`src/rtl/calc_arbiter.sv`:
```
// -----------------------------------------------------------------------------
// calc_arbiter
//
// Two-port round-robin arbiter and sequencer in front of a shared 8-bit
// registered calculator (add/sub/mul/shl). One transaction is in flight at a
// time. It walks IDLE -> ISSUE -> CAPTURE -> RESPOND:
//   IDLE    : grant one pending request. On a tie the port named by ptr wins.
//   ISSUE   : pulse calc_enb for one cycle with the latched operands.
//   CAPTURE : latch the calculator's registered result.
//   RESPOND : present the result to the winning port until it is taken.
//             ptr then moves to the other port.
//
// Handshake semantics (both channels): a transfer happens on a rising clk edge
// where valid[i] and ready[i] are both 1. The producer holds valid and its
// payload stable until that edge. The consumer may raise ready without waiting.
//
// Optional feature macro: CALC_ARB_STATS_EN
//   defined   : done_cnt0/done_cnt1 count response handshakes per port
//               (wrapping, cleared by reset).
//   undefined : done_cnt0/done_cnt1 are tied to 0.
//
// Ports:
//   clk        in  clock, rising edge
//   rst        in  asynchronous active-low reset
//   req_valid  in  [1:0]  per-port request valid
//   req_ready  out [1:0]  per-port request accepted
//   req_a      in  [15:0] operand a, [7:0] port 0, [15:8] port 1
//   req_b      in  [15:0] operand b, same packing
//   req_modo   in  [3:0]  mode, [1:0] port 0, [3:2] port 1
//   rsp_valid  out [1:0]  result valid for port i
//   rsp_ready  in  [1:0]  port i takes the result
//   rsp_c      out [7:0]  result data (shared)
//   calc_enb   out        calculator enable
//   calc_a/b   out [7:0]  calculator operands
//   calc_modo  out [1:0]  calculator mode
//   calc_c     in  [7:0]  calculator registered result
//   done_cnt0/1 out [CNT_W-1:0] completion counters
//   dbg_state  out [1:0]  current FSM state (0 IDLE, 1 ISSUE, 2 CAPTURE, 3 RESPOND)
// -----------------------------------------------------------------------------
module calc_arbiter #(
    parameter int CNT_W = 8
) (
    input  logic             clk,
    input  logic             rst,
    input  logic [1:0]       req_valid,
    output logic [1:0]       req_ready,
    input  logic [15:0]      req_a,
    input  logic [15:0]      req_b,
    input  logic [3:0]       req_modo,
    output logic [1:0]       rsp_valid,
    input  logic [1:0]       rsp_ready,
    output logic [7:0]       rsp_c,
    output logic             calc_enb,
    output logic [7:0]       calc_a,
    output logic [7:0]       calc_b,
    output logic [1:0]       calc_modo,
    input  logic [7:0]       calc_c,
    output logic [CNT_W-1:0] done_cnt0,
    output logic [CNT_W-1:0] done_cnt1,
    output logic [1:0]       dbg_state
);

    typedef enum logic [1:0] {
        S_IDLE    = 2'd0,
        S_ISSUE   = 2'd1,
        S_CAPTURE = 2'd2,
        S_RESPOND = 2'd3
    } state_e;

    state_e     state_q, state_d;
    logic       ptr_q, ptr_d;
    logic       gnt_q, gnt_d;
    logic [7:0] op_a_q, op_a_d;
    logic [7:0] op_b_q, op_b_d;
    logic [1:0] op_modo_q, op_modo_d;
    logic [7:0] result_q, result_d;
    logic       win;

    // Winner among pending requests. The pointer only matters when both are
    // pending. With only port 1 pending the answer is simply port 1.
    always_comb begin
        win = (req_valid == 2'b11) ? ptr_q : req_valid[1];
    end

    always_ff @(posedge clk or negedge rst) begin
        if (!rst) begin
            state_q   <= S_IDLE;
            ptr_q     <= 1'b0;
            gnt_q     <= 1'b0;
            op_a_q    <= 8'h00;
            op_b_q    <= 8'h00;
            op_modo_q <= 2'b00;
            result_q  <= 8'h00;
        end else begin
            state_q   <= state_d;
            ptr_q     <= ptr_d;
            gnt_q     <= gnt_d;
            op_a_q    <= op_a_d;
            op_b_q    <= op_b_d;
            op_modo_q <= op_modo_d;
            result_q  <= result_d;
        end
    end

    always_comb begin
        state_d   = state_q;
        ptr_d     = ptr_q;
        gnt_d     = gnt_q;
        op_a_d    = op_a_q;
        op_b_d    = op_b_q;
        op_modo_d = op_modo_q;
        result_d  = result_q;
        req_ready = 2'b00;
        rsp_valid = 2'b00;
        calc_enb  = 1'b0;

        unique case (state_q)
            S_IDLE: begin
                // req_ready is combinational. It is gated by rst so it stays
                // low while reset is held, even though IDLE is the reset state.
                if (rst && (req_valid != 2'b00)) begin
                    req_ready = win ? 2'b10 : 2'b01;
                    gnt_d     = win;
                    op_a_d    = win ? req_a[15:8]   : req_a[7:0];
                    op_b_d    = win ? req_b[15:8]   : req_b[7:0];
                    op_modo_d = win ? req_modo[3:2] : req_modo[1:0];
                    state_d   = S_ISSUE;
                end
            end
            S_ISSUE: begin
                calc_enb = 1'b1;
                state_d  = S_CAPTURE;
            end
            S_CAPTURE: begin
                result_d = calc_c;
                state_d  = S_RESPOND;
            end
            S_RESPOND: begin
                rsp_valid = gnt_q ? 2'b10 : 2'b01;
                if (rsp_ready[gnt_q]) begin
                    ptr_d   = ~gnt_q;
                    state_d = S_IDLE;
                end
            end
            default: state_d = S_IDLE;
        endcase
    end

    assign calc_a    = op_a_q;
    assign calc_b    = op_b_q;
    assign calc_modo = op_modo_q;
    assign rsp_c     = result_q;
    assign dbg_state = state_q;

`ifdef CALC_ARB_STATS_EN
    logic             rsp_hs;
    logic [CNT_W-1:0] cnt0_q, cnt1_q;

    assign rsp_hs = (state_q == S_RESPOND) && rsp_ready[gnt_q];

    always_ff @(posedge clk or negedge rst) begin
        if (!rst) begin
            cnt0_q <= '0;
            cnt1_q <= '0;
        end else if (rsp_hs) begin
            if (gnt_q) begin
                cnt1_q <= cnt1_q + CNT_W'(1);
            end else begin
                cnt0_q <= cnt0_q + CNT_W'(1);
            end
        end
    end

    assign done_cnt0 = cnt0_q;
    assign done_cnt1 = cnt1_q;
`else
    assign done_cnt0 = '0;
    assign done_cnt1 = '0;
`endif

endmodule

```
`config.mk`:
```
export PLATFORM = asap7
export DESIGN_NAME = calc_arbiter
export DESIGN_NICKNAME = d
export VERILOG_FILES = /design/src/rtl/calc_arbiter.sv
export SDC_FILE = /design/constraint.sdc
export NUM_CORES = 1
export LEC_CHECK = 0
export ABC_AREA = 1
export ABC_CLOCK_PERIOD_IN_PS = 460
export BUFFER_PORTS_ARGS = -buffer_cell BUFx2_ASAP7_75t_R
export CAP_MARGIN = 15
export CORE_ASPECT_RATIO = 0.7
export CORE_MARGIN = 1.5
export CORE_UTILIZATION = 35
export CORNER = BC
export CTS_CLUSTER_SIZE = 14
export DETAILED_ROUTE_END_ITERATION = 6
export GPL_TIMING_DRIVEN = 0
export PLACE_DENSITY = 0.59
export SLEW_MARGIN = 10
export SYNTH_ARGS = -nofsm -noshare
export SYNTH_HDL_FRONTEND = slang
export SYNTH_SLANG_ARGS = --single-unit
```
`constraint.sdc`:
```
# times in ps, capacitances in fF
create_clock -name clk -period 460 [get_ports clk]
set_input_delay 92 -clock clk [delete_from_list [all_inputs] [get_ports clk]]
set_output_delay 92 -clock clk [all_outputs]
set_load 2 [all_outputs]
```
==> metrics.sh, run 1 <==
STATUS='finished clean'
DETAILEDROUTE.FIRSTITERATIONVIOLATIONS=15
SYNTHTOLAYOUTAREAGROWTH_PCT=33.5
GRT_MAX_DEGREE=32
SETUP_VIOL_COUNT_FINAL=0
ROUTEDWLPERCELL_UM=1.63
R2R_CELLS=6
SLOWEST_STAGE_DELAY_ON_CRITICAL_PATH_PS=46
HOLD_VIOLATIONS=0
CLOCK_EDGE_TRANSITION_AT_THE_REGISTERS_ON_THE_REPORTED_SETUP_AND_HOLD_PATHS_PS=16
TIMING.CRITICAL_PATH.MAX_DELAY_FAMILY='buffers and inverters'
ROUTED_VIA_DENSITY=5.37
TIMING.FINAL.CRIT_PERIOD_PS=353
CP_DATA_ARRIVAL_TIME_PS=261
SYNTH_XOR_AREA_FRAC=0
POST_CTS_HOLD_BUFFER_COUNT=0
GRT_REMAINING_OVERFLOW=0
SETUP_SKEW_AFTER_LAYOUT_PS=1.74
CLOCK_LATENCY_PS=40
HPWL_UM=593
FINAL_LAYOUT_SIZE_SUFFIX_GT1_FRAC=0.325
HOLD_CRIT_ENDPOINT='dbg_state[1]$_DFFE_PN0P_'
CLOCK_SINK_COUNT=30
CRITICAL_PATH.STARTPOINT='rst'
SHARE_COMB_OF_TOTAL_POWER=0.541
POSTLAYOUTCOREUTIL=0.492
TRANSITION_AT_THE_PIN_WITH_THE_SMALLEST_MAX_TRANSITION_SLACK_PS=115
CORE_REGION_AREA_UM2=85.3
SEQ_POWER_SHARE=0.310
REG2REG_SETUP_SLACK_PS=295
RSZ0062_AT_GRT='no'
MAXIMUM_FANOUT_ALONG_THE_WORST_PATH=31
YS_WARN_COUNT=1
VIA_COUNT_OF_THE_FIRST_GLOBAL_ROUTING_PASS=2392
LEAKAGE_uW=0.0190
P_SW_uW=248
DIEAREA_UM2=157
FLOORPLAN.INITIALDENSITY=0.368
CLOCK-ROOT-BUFFER='BUFx4'
FINAL_STAGE_NET_COUNT=440
DRV_SLEW=0
WORST-SETUP-PATH-TYPE='primary input to primary output'
TIMING.CRITICAL_PATH.MODE_CELL='BUFx2'
FMAX_MHz=2830
COMPOUND_GATE_PORTION_OF_THE_SYNTHESIZED_AREA=0.277
WIRE_LENGTH_OF_THE_FIRST_GLOBAL_ROUTING_PASS_MM=1.18
SLEW_HEADROOM=0.640
NUMBER_OF_BUFFERS_ADDED_BY_THE_CLOCK_TREE_SYNTHESIS_STEP=5
SYNTH_CELL_TYPE_COUNT=22
GRT_USAGE=0.0584
TRITONCTS='done'
NUMBER_OF_H_TREE_LEVELS=2
SYNTH_COMB_AREA_LEADER='compound AO/OA/AOI/OAI gates'
CP_CELL_SEQUENCE='BUFx2 > OAI21x1 > NOR2x2 > BUFx3 > NAND2x1 > INVx1 > BUFx2'
DIE-HEIGHT_UM=10.9
WORST_EP_REQUIRED_TIME_PS=368
M3_WIRELENGTH_UM=296
POST_SYNTH_AND_OR_NAND_NOR_AREA_FRACTION=0.175
WORSTREG2REGEND='calc_b[7]$_DFFE_PN0P_'
DETAIL_ROUTE.WIRELENGTH_UM=727
ROUTE.VIAS.TOTAL=2402
TOTALNEGATIVESETUPSLACK_PS=0
MIN-DELAY-START='dbg_state[1]$_DFFE_PN0P_'
ANTENNA_CELLS=0
ANT_NETS=0
SYNTH.YOSYS.SEQ_AREA_SHARE=0.362
DRC=0
MULTI_INPUT_AREA_UM2=14.2
DESIGN.PORTCOUNT=99
AVGSYNTHCELLAREA_UM2=0.122
CP.BUFFERS_INVERTERS=4
POST-CTS-SETUP-BUFFERS=0
POST_SYNTHESIS_CELLS=257
CRITICAL_PATH.STARTPOINT_TYPE='primary input'
FP-ROW-COUNT=28
WORST_SETUP_PATH_END_KIND='primary output'
FF_LATCH_AREA_UM2=11.4
CPMAXSTAGEDELAYCELL='BUFx2'
FIRSTDRTPASSITERS=3
MIN_PERIOD_OVER_PERIOD=0.768
SWITCHING_SHARE=0.418
ROUTEDLENGTHM2_UM=297
FILLER_CELL_COUNT=496
WORSTHOLDPATHCELLS=1
POWER_FRAC_CLOCK=0.150
SYNTH_AREA_UM2=31.4
POSTCTS_RESIZE_CNT=0
MAXCAPVIOLATIONS=0
SYNTH.FF_LATCH_COUNT=30
MAX-VDD-IR-DROP_mV=3.88
BUFFER_PORTS.INSERTED=82
SYNTH_ADDER_AREA_SHARE=0
P_INT_uW=346
FLOORPLAN.DIE.WIDTH_UM=14.3
M4WIRELENGTH_UM=74
POWER_DENSITY_nW_PER_UM2=14200
CLASS_OF_THE_MOST_CRITICAL_HOLD_TIMING_PATH='flip-flop to flip-flop'
TIMING.RR.START='dbg_state[0]$_DFFE_PN0P_'
PLACE.GP.CONGESTION=0.538
CTS.PATH.MAX_BUFFERS=2
==> placed cells by master (no fill, tap or decap), types with 2 or more instances in the layout <==
cell type / Yosys / final
AND3x1: 8 / 8
AO21x1: 9 / 9
AOI211x1: 18 / 18
AOI21x1: 19 / 19
BUFx12f: 2 / 2
BUFx2: 23 / 105
BUFx4: 0 / 5
BUFx6f: 2 / 2
DFFASRHQNx1: 30 / 30
INVx1: 64 / 64
INVx2: 3 / 3
NAND2x1: 40 / 40
NAND2x2: 2 / 2
NOR2x1: 7 / 7
OAI21x1: 22 / 22
TIEHIx1: 1 / 30
TIELOx1: 1 / 16
==> registers in the layout (all words and copies together) (netlist names) <==
| signal | cells |
|---|---|
| calc_modo | 2 |
| calc_b | 8 |
| rsp_c | 8 |
| dbg_state | 2 |
| gnt_q | 1 |
| calc_a | 8 |
| ptr_q | 1 |
==> cell usage after synthesis, drive strengths merged <==
cell | instances | area [um^2]
AND2 | 1 | 0.0875
AND3 | 8 | 0.700
AO21 | 9 | 0.787
AOI21 | 19 | 2.22
AOI211 | 18 | 3.15
BUF | 29 | 2.70
DFFASRHQN | 30 | 11.4
INV | 68 | 3.05
NAND2 | 42 | 3.79
NOR2 | 8 | 0.758
NOR3 | 1 | 0.160
OAI21 | 22 | 2.57
TIEHI | 1 | 0.0437
TIELO | 1 | 0.0437
==> worst max-delay path by stage <==
stage | endpoint | slack, ps | depth (start not counted)
after floorplan | req_ready[1] | 198 | 5
after global placement | req_ready[1] | 108 | 7
after detailed placement | req_ready[1] | 105 | 7
after CTS | req_ready[1] | 105 | 7
after global routing | req_ready[1] | 94 | 7
final | req_ready[1] | 107 | 7
==> layer usage <==
metal,vias to the layer above,global-route usage,part of all wire
M1,986,-,-
M2,1214,0.130,0.41
M3,138,0.0989,0.41
M4,64,0.0313,0.10
M5,0,0.0290,0.080
M6,0,0,0
M7,-,0,0
==> logic make-up (layout without fill, tap and decap cells) <==
group / Yosys count / count (layout)
AO/OA/AOI/OAI: 68 / 68
flip-flops: 30 / 30
buffers and inverters: 97 / 187
AND/OR/NAND/NOR: 60 / 60
other: 2 / 46
==> layout make-up <==
class	count	area share
multi-input cells	128	0.339
clock inverters	1	0.00208
tie cells	46	0.0480
plain buffers	29	0.0643
repair buffers	82	0.142
inverters	68	0.0726
well taps	56	0.0389
flip-flops and latches	30	0.271
clock buffers	7	0.0219
==> through the flow <==
stage	area [um^2]	setup WS [ps]	cells	hold WS (ps)	power [uW]
2_1_floorplan	33.3	198	301	43.9	422
3_3_place_gp	41.0	108	439	45.9	510
3_5_place_dp	41.0	105	439	46.3	512
4_1_cts	42.0	105	447	46.7	601
5_1_grt	42.0	93.9	447	47.8	619
6_report	42.0	107	447	46.3	594
==> power groups by stage <==
stage | sequential (uW) | combinational [uW] | clock, uW
after floorplan | 185 | 237 | 0
after detailed placement | 187 | 325 | 0
after CTS | 184 | 326 | 90.5
after global routing | 186 | 340 | 92.5
after global placement | 186 | 323 | 0
final | 184 | 321 | 89.0
No activity file was read; power rests on OpenSTA's default activity.
==> run 2: changes to the inputs <==
--- a/config.mk
+++ b/config.mk
@@ -6,7 +6,7 @@
 export NUM_CORES = 1
 export LEC_CHECK = 0
 export ABC_AREA = 1
-export ABC_CLOCK_PERIOD_IN_PS = 460
+export ABC_CLOCK_PERIOD_IN_PS = 301
 export BUFFER_PORTS_ARGS = -buffer_cell BUFx2_ASAP7_75t_R
 export CAP_MARGIN = 15
 export CORE_ASPECT_RATIO = 0.7
@@ -16,7 +16,7 @@
 export CTS_CLUSTER_SIZE = 14
 export DETAILED_ROUTE_END_ITERATION = 6
 export GPL_TIMING_DRIVEN = 0
-export PLACE_DENSITY = 0.59
+export PLACE_DENSITY = 0.62
 export SLEW_MARGIN = 10
 export SYNTH_ARGS = -nofsm -noshare
 export SYNTH_HDL_FRONTEND = slang
==> constraint.sdc (replaced) <==
# times in ps, capacitances in fF
create_clock -name clk -period 301 [get_ports clk]
set_input_delay 60.2 -clock clk [delete_from_list [all_inputs] [get_ports clk]]
set_output_delay 60.2 -clock clk [all_outputs]
set_load 2 [all_outputs]
==> run 2 against run 1 <==
- cell count did not move
- hold slack got worse by 12 ps
- non-clock buffer count unchanged
- combinational power up 54%
- critical endpoint is now req_ready[0]
==> metrics.sh, run 2 (synthesis results as in run 1) <==
COMMONEST_NON_FILL_NON_TAP_CELLS_IN_THE_LAYOUT='BUFx2 (106), INVx1 (64), NAND2x1 (40)'
MAXIMUM_FANOUT_ALONG_THE_WORST_PATH=31
MIN_PERIOD_OVER_PERIOD=0.956
ANTENNA_CELLS=0
POWER_DENSITY_nW_PER_UM2=21600
M3_WIRELENGTH_UM=304
FLOORPLAN.DIE.WIDTH_UM=14.3
FINAL_STAGE_NET_COUNT=440
SYNTHTOLAYOUTAREAGROWTH_PCT=33.5
POSTLAYOUTCOREUTIL=0.492
WORST_EP_REQUIRED_TIME_PS=241
DETAILEDROUTE.FIRSTITERATIONVIOLATIONS=48
FMAX_MHz=3480
DIE-HEIGHT_UM=10.9
NUMBER_OF_BUFFERS_ADDED_BY_THE_CLOCK_TREE_SYNTHESIS_STEP=5
WORST_SETUP_PATH_END_KIND='primary output'
ROUTEDWLPERCELL_UM=1.67
CLOCK_LATENCY_PS=40
FIN_TOTAL_PWR_uW=907
CORE_REGION_AREA_UM2=85.3
NUMBER_OF_H_TREE_LEVELS=2
HPWL_UM=593
MAXCAPVIOLATIONS=0
SETUP_VIOL_COUNT_FINAL=0
CP_DATA_ARRIVAL_TIME_PS=228
ROUTEDLENGTHM2_UM=296
DIEAREA_UM2=157
CLOCK_SINK_COUNT=30
FINAL_COMMON_CELL='BUFx2'
TOTALNEGATIVESETUPSLACK_PS=0
MULTI_INPUT_AREA_UM2=14.2
CRITICAL_PATH.STARTPOINT_TYPE='primary input'
ANT_NETS=0
TRITONCTS='done'
GRT_USAGE=0.0590
LEAKAGE_uW=0.0190
ROUTE.VIAS.TOTAL=2421
TRANSITION_AT_THE_PIN_WITH_THE_SMALLEST_MAX_TRANSITION_SLACK_PS=110
DRV_SLEW=0
M4WIRELENGTH_UM=92
FLOORPLAN.INITIALDENSITY=0.368
SLEW_HEADROOM=0.656
DRC=0
CLASS_OF_THE_MOST_CRITICAL_HOLD_TIMING_PATH='primary input to async pin'
FIRSTDRTPASSITERS=2
CLOCK-ROOT-BUFFER='BUFx4'
FP-ROW-COUNT=28
BUFFER_PORTS.INSERTED=82
ROUTED_VIA_DENSITY=5.42
HOLD_VIOLATIONS=0
WIRE_LENGTH_OF_THE_FIRST_GLOBAL_ROUTING_PASS_MM=1.19
PLACE.GP.CONGESTION=0.540
GRT_MAX_DEGREE=32
FINAL_DESIGN_AREA_NO_FILL_UM2=41.9
RSZ0062_AT_GRT='no'
FF_LATCH_AREA_UM2=11.4
FILLER_CELL_COUNT=498
POST-CTS-SETUP-BUFFERS=0
CTS.PATH.MAX_BUFFERS=2
SETUP_SKEW_AFTER_LAYOUT_PS=2.21
STATUS='finished clean'
TIMING.FINAL.CRIT_PERIOD_PS=288
POSTCTS_RESIZE_CNT=0
GRT_REMAINING_OVERFLOW=0
WORST-SETUP-PATH-TYPE='primary input to primary output'
CLOCK_EDGE_TRANSITION_AT_THE_REGISTERS_ON_THE_REPORTED_SETUP_AND_HOLD_PATHS_PS=14
POST_CTS_HOLD_BUFFER_COUNT=0
FINAL_LAYOUT_SIZE_SUFFIX_GT1_FRAC=0.325
PLACED_AREA_UM2=41.0
DETAIL_ROUTE.WIRELENGTH_UM=745
DESIGN.PORTCOUNT=99
VIA_COUNT_OF_THE_FIRST_GLOBAL_ROUTING_PASS=2338
MAX-VDD-IR-DROP_mV=6.96
run 2: power breakdown:
group,switching [uW],internal [uW]
registers,32.6,249
clock network,51.8,80.9
logic,292,202
total,376,531
run 2: cell type report:
cell class,instances,area share
tie,46,0.0480
multi-input combinational,128,0.339
sequential,30,0.271
buffer,29,0.0643
tap,56,0.0389
clock buffer,8,0.0236
timing repair buffer,82,0.143
inverter,68,0.0726
run 2: final timing paths:
check	from	end	slack (ps)	cells after the start
worst max-delay path	rst	req_ready[0]	13	7
worst min-delay path	rst	calc_b[6]$_DFFE_PN0P_	35	1
worst max register to register	dbg_state[0]$_DFFE_PN0P_	calc_a[3]$_DFFE_PN0P_	136	6
worst min register to register	gnt_q$_DFFE_PN0P_	gnt_q$_DFFE_PN0P_	47	1
max in group asynchronous	rst	rsp_c[3]$_DFFE_PN0P_	243	1
min in group clk	rsp_ready[0]	ptr_q$_DFFE_PN0P_	35	3
run 2: per-stage QoR:
step           worst slack (ps)  cells  hold WS, ps
2_1_floorplan               103    301         43.3
3_3_place_gp               11.2    439         45.7
3_5_place_dp               11.6    439         46.9
4_1_cts                    11.8    447         34.1
5_1_grt                    3.04    447         33.9
6_report                   13.2    447         34.6
run 2: metal layers:
metal | share of wire | global-route usage
M6 | 0 | 0
M4 | 0.12 | 0.0367
M7 | 0 | 0
M2 | 0.40 | 0.131
M5 | 0.070 | 0.0249
M3 | 0.41 | 0.0993
run 2: worst max-delay path, cell delays in order:
cell and delay [ps]:
BUFx2 44, OAI21x1 28, NOR2x2 16, INVx3 17, BUFx6f 23, NOR2x1 8, BUFx2 16
==> run 3: changes to the inputs <==
--- a/config.mk
+++ b/config.mk
@@ -8,15 +8,14 @@
 export ABC_AREA = 1
 export ABC_CLOCK_PERIOD_IN_PS = 301
 export BUFFER_PORTS_ARGS = -buffer_cell BUFx2_ASAP7_75t_R
-export CAP_MARGIN = 15
 export CORE_ASPECT_RATIO = 0.7
-export CORE_MARGIN = 1.5
+export CORE_MARGIN = 1.2
 export CORE_UTILIZATION = 35
 export CORNER = BC
 export CTS_CLUSTER_SIZE = 14
 export DETAILED_ROUTE_END_ITERATION = 6
 export GPL_TIMING_DRIVEN = 0
-export PLACE_DENSITY = 0.62
+export PLACE_DENSITY_LB_ADDON = 0.15
 export SLEW_MARGIN = 10
 export SYNTH_ARGS = -nofsm -noshare
 export SYNTH_HDL_FRONTEND = slang
==> run 3 against run 2 <==
- non-clock buffer count is the same
- global-route usage grew 0.49 points
- core utilization grew 0.27 points
- die area shrank 9.4%
- sequential power is essentially flat
- fmax grew 6.2%
- clock skew grew 0.076 ps
- clock power is essentially flat
- critical path depth is the same
- first-iteration DRC count shrank 50%
- combinational power is essentially flat
- sequential cell count is the same
- highest routed layer unchanged
==> metrics.sh, run 3 (synthesis results as in run 1) <==
STATUS='finished clean'
ANTENNA_CELLS=0
TIMING.CRITICAL_PATH.MAX_DELAY_FAMILY='buffers and inverters'
CRITICAL_PATH.STARTPOINT='rst'
NUMPLACEDINSTANCES=439
MIN_PERIOD_OVER_PERIOD=0.900
MAXCAPVIOLATIONS=0
CLASS_OF_THE_MOST_CRITICAL_HOLD_TIMING_PATH='primary input to async pin'
CPMAXSTAGEDELAYCELL='BUFx3'
R2R_CELLS=6
FP-ROW-COUNT=28
TIMING.CRITICAL_PATH.MODE_CELL='BUFx3'
DIE-HEIGHT_UM=10.3
CP_CELL_SEQUENCE='BUFx3 > OAI21x1 > NOR2x2 > BUFx3 > NAND2x1 > INVx1 > BUFx2'
ROUTEDWLPERCELL_UM=1.60
FINAL_LAYOUT_SIZE_SUFFIX_GT1_FRAC=0.325
DESIGN.PORTCOUNT=99
NUMBER_OF_H_TREE_LEVELS=2
DETAIL_ROUTE.WIRELENGTH_UM=713
FINAL_STAGE_NET_COUNT=440
FIN_TOTAL_PWR_uW=908
ROUTE.VIAS.TOTAL=2397
ROUTED_VIA_DENSITY=5.36
GRT_USAGE=0.0639
WORST_EP_REQUIRED_TIME_PS=241
POSTCTS_RESIZE_CNT=0
FMAX_MHz=3690
TRANSITION_AT_THE_PIN_WITH_THE_SMALLEST_MAX_TRANSITION_SLACK_PS=76.4
MAXIMUM_FANOUT_ALONG_THE_WORST_PATH=31
CRITICAL_PATH_CELL_COUNT=7
RSZ0062_AT_GRT='no'
CTS.PATH.MAX_BUFFERS=2
FLOORPLAN.DIE.WIDTH_UM=13.7
WORSTREG2REGEND='calc_a[3]$_DFFE_PN0P_'
TOTALNEGATIVESETUPSLACK_PS=0
WIRE_LENGTH_OF_THE_FIRST_GLOBAL_ROUTING_PASS_MM=1.17
WORST-SETUP-PATH-TYPE='primary input to primary output'
BUFFER_PORTS.INSERTED=82
ANT_NETS=0
SETUP_VIOL_COUNT_FINAL=0
TIMING.FINAL.CRIT_PERIOD_PS=271
WORST_SETUP_PATH_END_KIND='primary output'
DRV_SLEW=0
FILLER_CELL_COUNT=527
CP.BUFFERS_INVERTERS=4
LAYOUTNONFILLERINSTCOUNT=447
PLACE.GP.CONGESTION=0.503
M3_WIRELENGTH_UM=300
COMMONEST_NON_FILL_NON_TAP_CELLS_IN_THE_LAYOUT='BUFx2 (104), INVx1 (64), NAND2x1 (40)'
SLEW_HEADROOM=0.761
POWER_DENSITY_nW_PER_UM2=21600
M4WIRELENGTH_UM=69
TRITONCTS='done'
VIA_COUNT_OF_THE_FIRST_GLOBAL_ROUTING_PASS=2447
GRT_MAX_DEGREE=32
GRT_REMAINING_OVERFLOW=0
MAX-VDD-IR-DROP_mV=7.18
WORSTSETUPENDPOINT='req_ready[1]'
SLOWEST_STAGE_DELAY_ON_CRITICAL_PATH_PS=32
CLOCK_EDGE_TRANSITION_AT_THE_REGISTERS_ON_THE_REPORTED_SETUP_AND_HOLD_PATHS_PS=16
PLACED_AREA_UM2=41.0
LEAKAGE_uW=0.0191
SETUP_SKEW_AFTER_LAYOUT_PS=2.29
CLOCK_SINK_COUNT=30
FINAL_DESIGN_AREA_NO_FILL_UM2=42.0
CRITICAL_PATH.STARTPOINT_TYPE='primary input'
DETAILEDROUTE.FIRSTITERATIONVIOLATIONS=24
DRC=0
NUMBER_OF_BUFFERS_ADDED_BY_THE_CLOCK_TREE_SYNTHESIS_STEP=5
POST_CTS_HOLD_BUFFER_COUNT=0
CLOCK_LATENCY_PS=40
HOLD_VIOLATIONS=0
SYNTHTOLAYOUTAREAGROWTH_PCT=33.6
CP_DATA_ARRIVAL_TIME_PS=211
HPWL_UM=562
REG2REG_SETUP_SLACK_PS=135
CORE_REGION_AREA_UM2=84.9
TIMING.RR.START='dbg_state[0]$_DFFE_PN0P_'
CLOCK-ROOT-BUFFER='BUFx4'
FINAL_COMMON_CELL='BUFx2'
ROUTEDLENGTHM2_UM=295
FIRSTDRTPASSITERS=3
POST-CTS-SETUP-BUFFERS=0
DIEAREA_UM2=142
FLOORPLAN.INITIALDENSITY=0.370
run 3: how the worst min path moves through the flow:
stage | from | end | slack [ps]
after floorplan | rst | calc_a[0]$_DFFE_PN0P_ | 43
after global placement | dbg_state[1]$_DFFE_PN0P_ | dbg_state[1]$_DFFE_PN0P_ | 46
after detailed placement | dbg_state[1]$_DFFE_PN0P_ | dbg_state[1]$_DFFE_PN0P_ | 46
after CTS | rsp_ready[0] | ptr_q$_DFFE_PN0P_ | 35
after global routing | rst | rsp_c[2]$_DFFE_PN0P_ | 25
final | rst | rsp_c[2]$_DFFE_PN0P_ | 25
run 3: layer usage:
metal,GRT usage,part of all wire
M7,0,0
M6,0,0
M5,0.0286,0.067
M4,0.0308,0.097
M3,0.110,0.42
M2,0.145,0.41
run 3: final cells by class:
| cell class | count | area, um^2 | area share |
|---|---|---|---|
| multi-input combinational | 128 | 14.2 | 0.339 |
| sequential | 30 | 11.4 | 0.271 |
| timing repair buffer | 82 | 5.99 | 0.143 |
| inverter | 68 | 3.05 | 0.0726 |
| buffer | 29 | 2.70 | 0.0643 |
| tie | 46 | 2.01 | 0.0479 |
| tap | 56 | 1.63 | 0.0389 |
| clock buffer | 7 | 0.919 | 0.0219 |
| clock inverter | 1 | 0.0875 | 0.00208 |
run 3: worst register-to-register path, stage delays in order, from the launching register on:
cell         delay [ps]
DFFASRHQNx1          55
NAND2x1              21
NOR2x2               14
INVx3                18
BUFx6f               23
NAND2x1              11
NAND2x1              10
run 3: power by group:
group	leakage, uW	switching [uW]	total, uW	internal (uW)
registers	0.00342	32.7	281	248
logic	0.0148	289	491	202
clock network	0.000826	57.5	136	78.8
total	0.0191	379	908	529
run 3: per-stage QoR:
| step | util | hold slack, ps | worst slack, ps |
|---|---|---|---|
| finish | 0.494 | 24.8 | 30.0 |
| global route | 0.494 | 25.3 | 18.7 |
| detailed placement | 0.482 | 46.2 | 10.6 |
| floorplan | - | 43.3 | 103 |
| CTS | 0.494 | 34.9 | 10.3 |
| global placement | 0.482 | 46.0 | 8.37 |
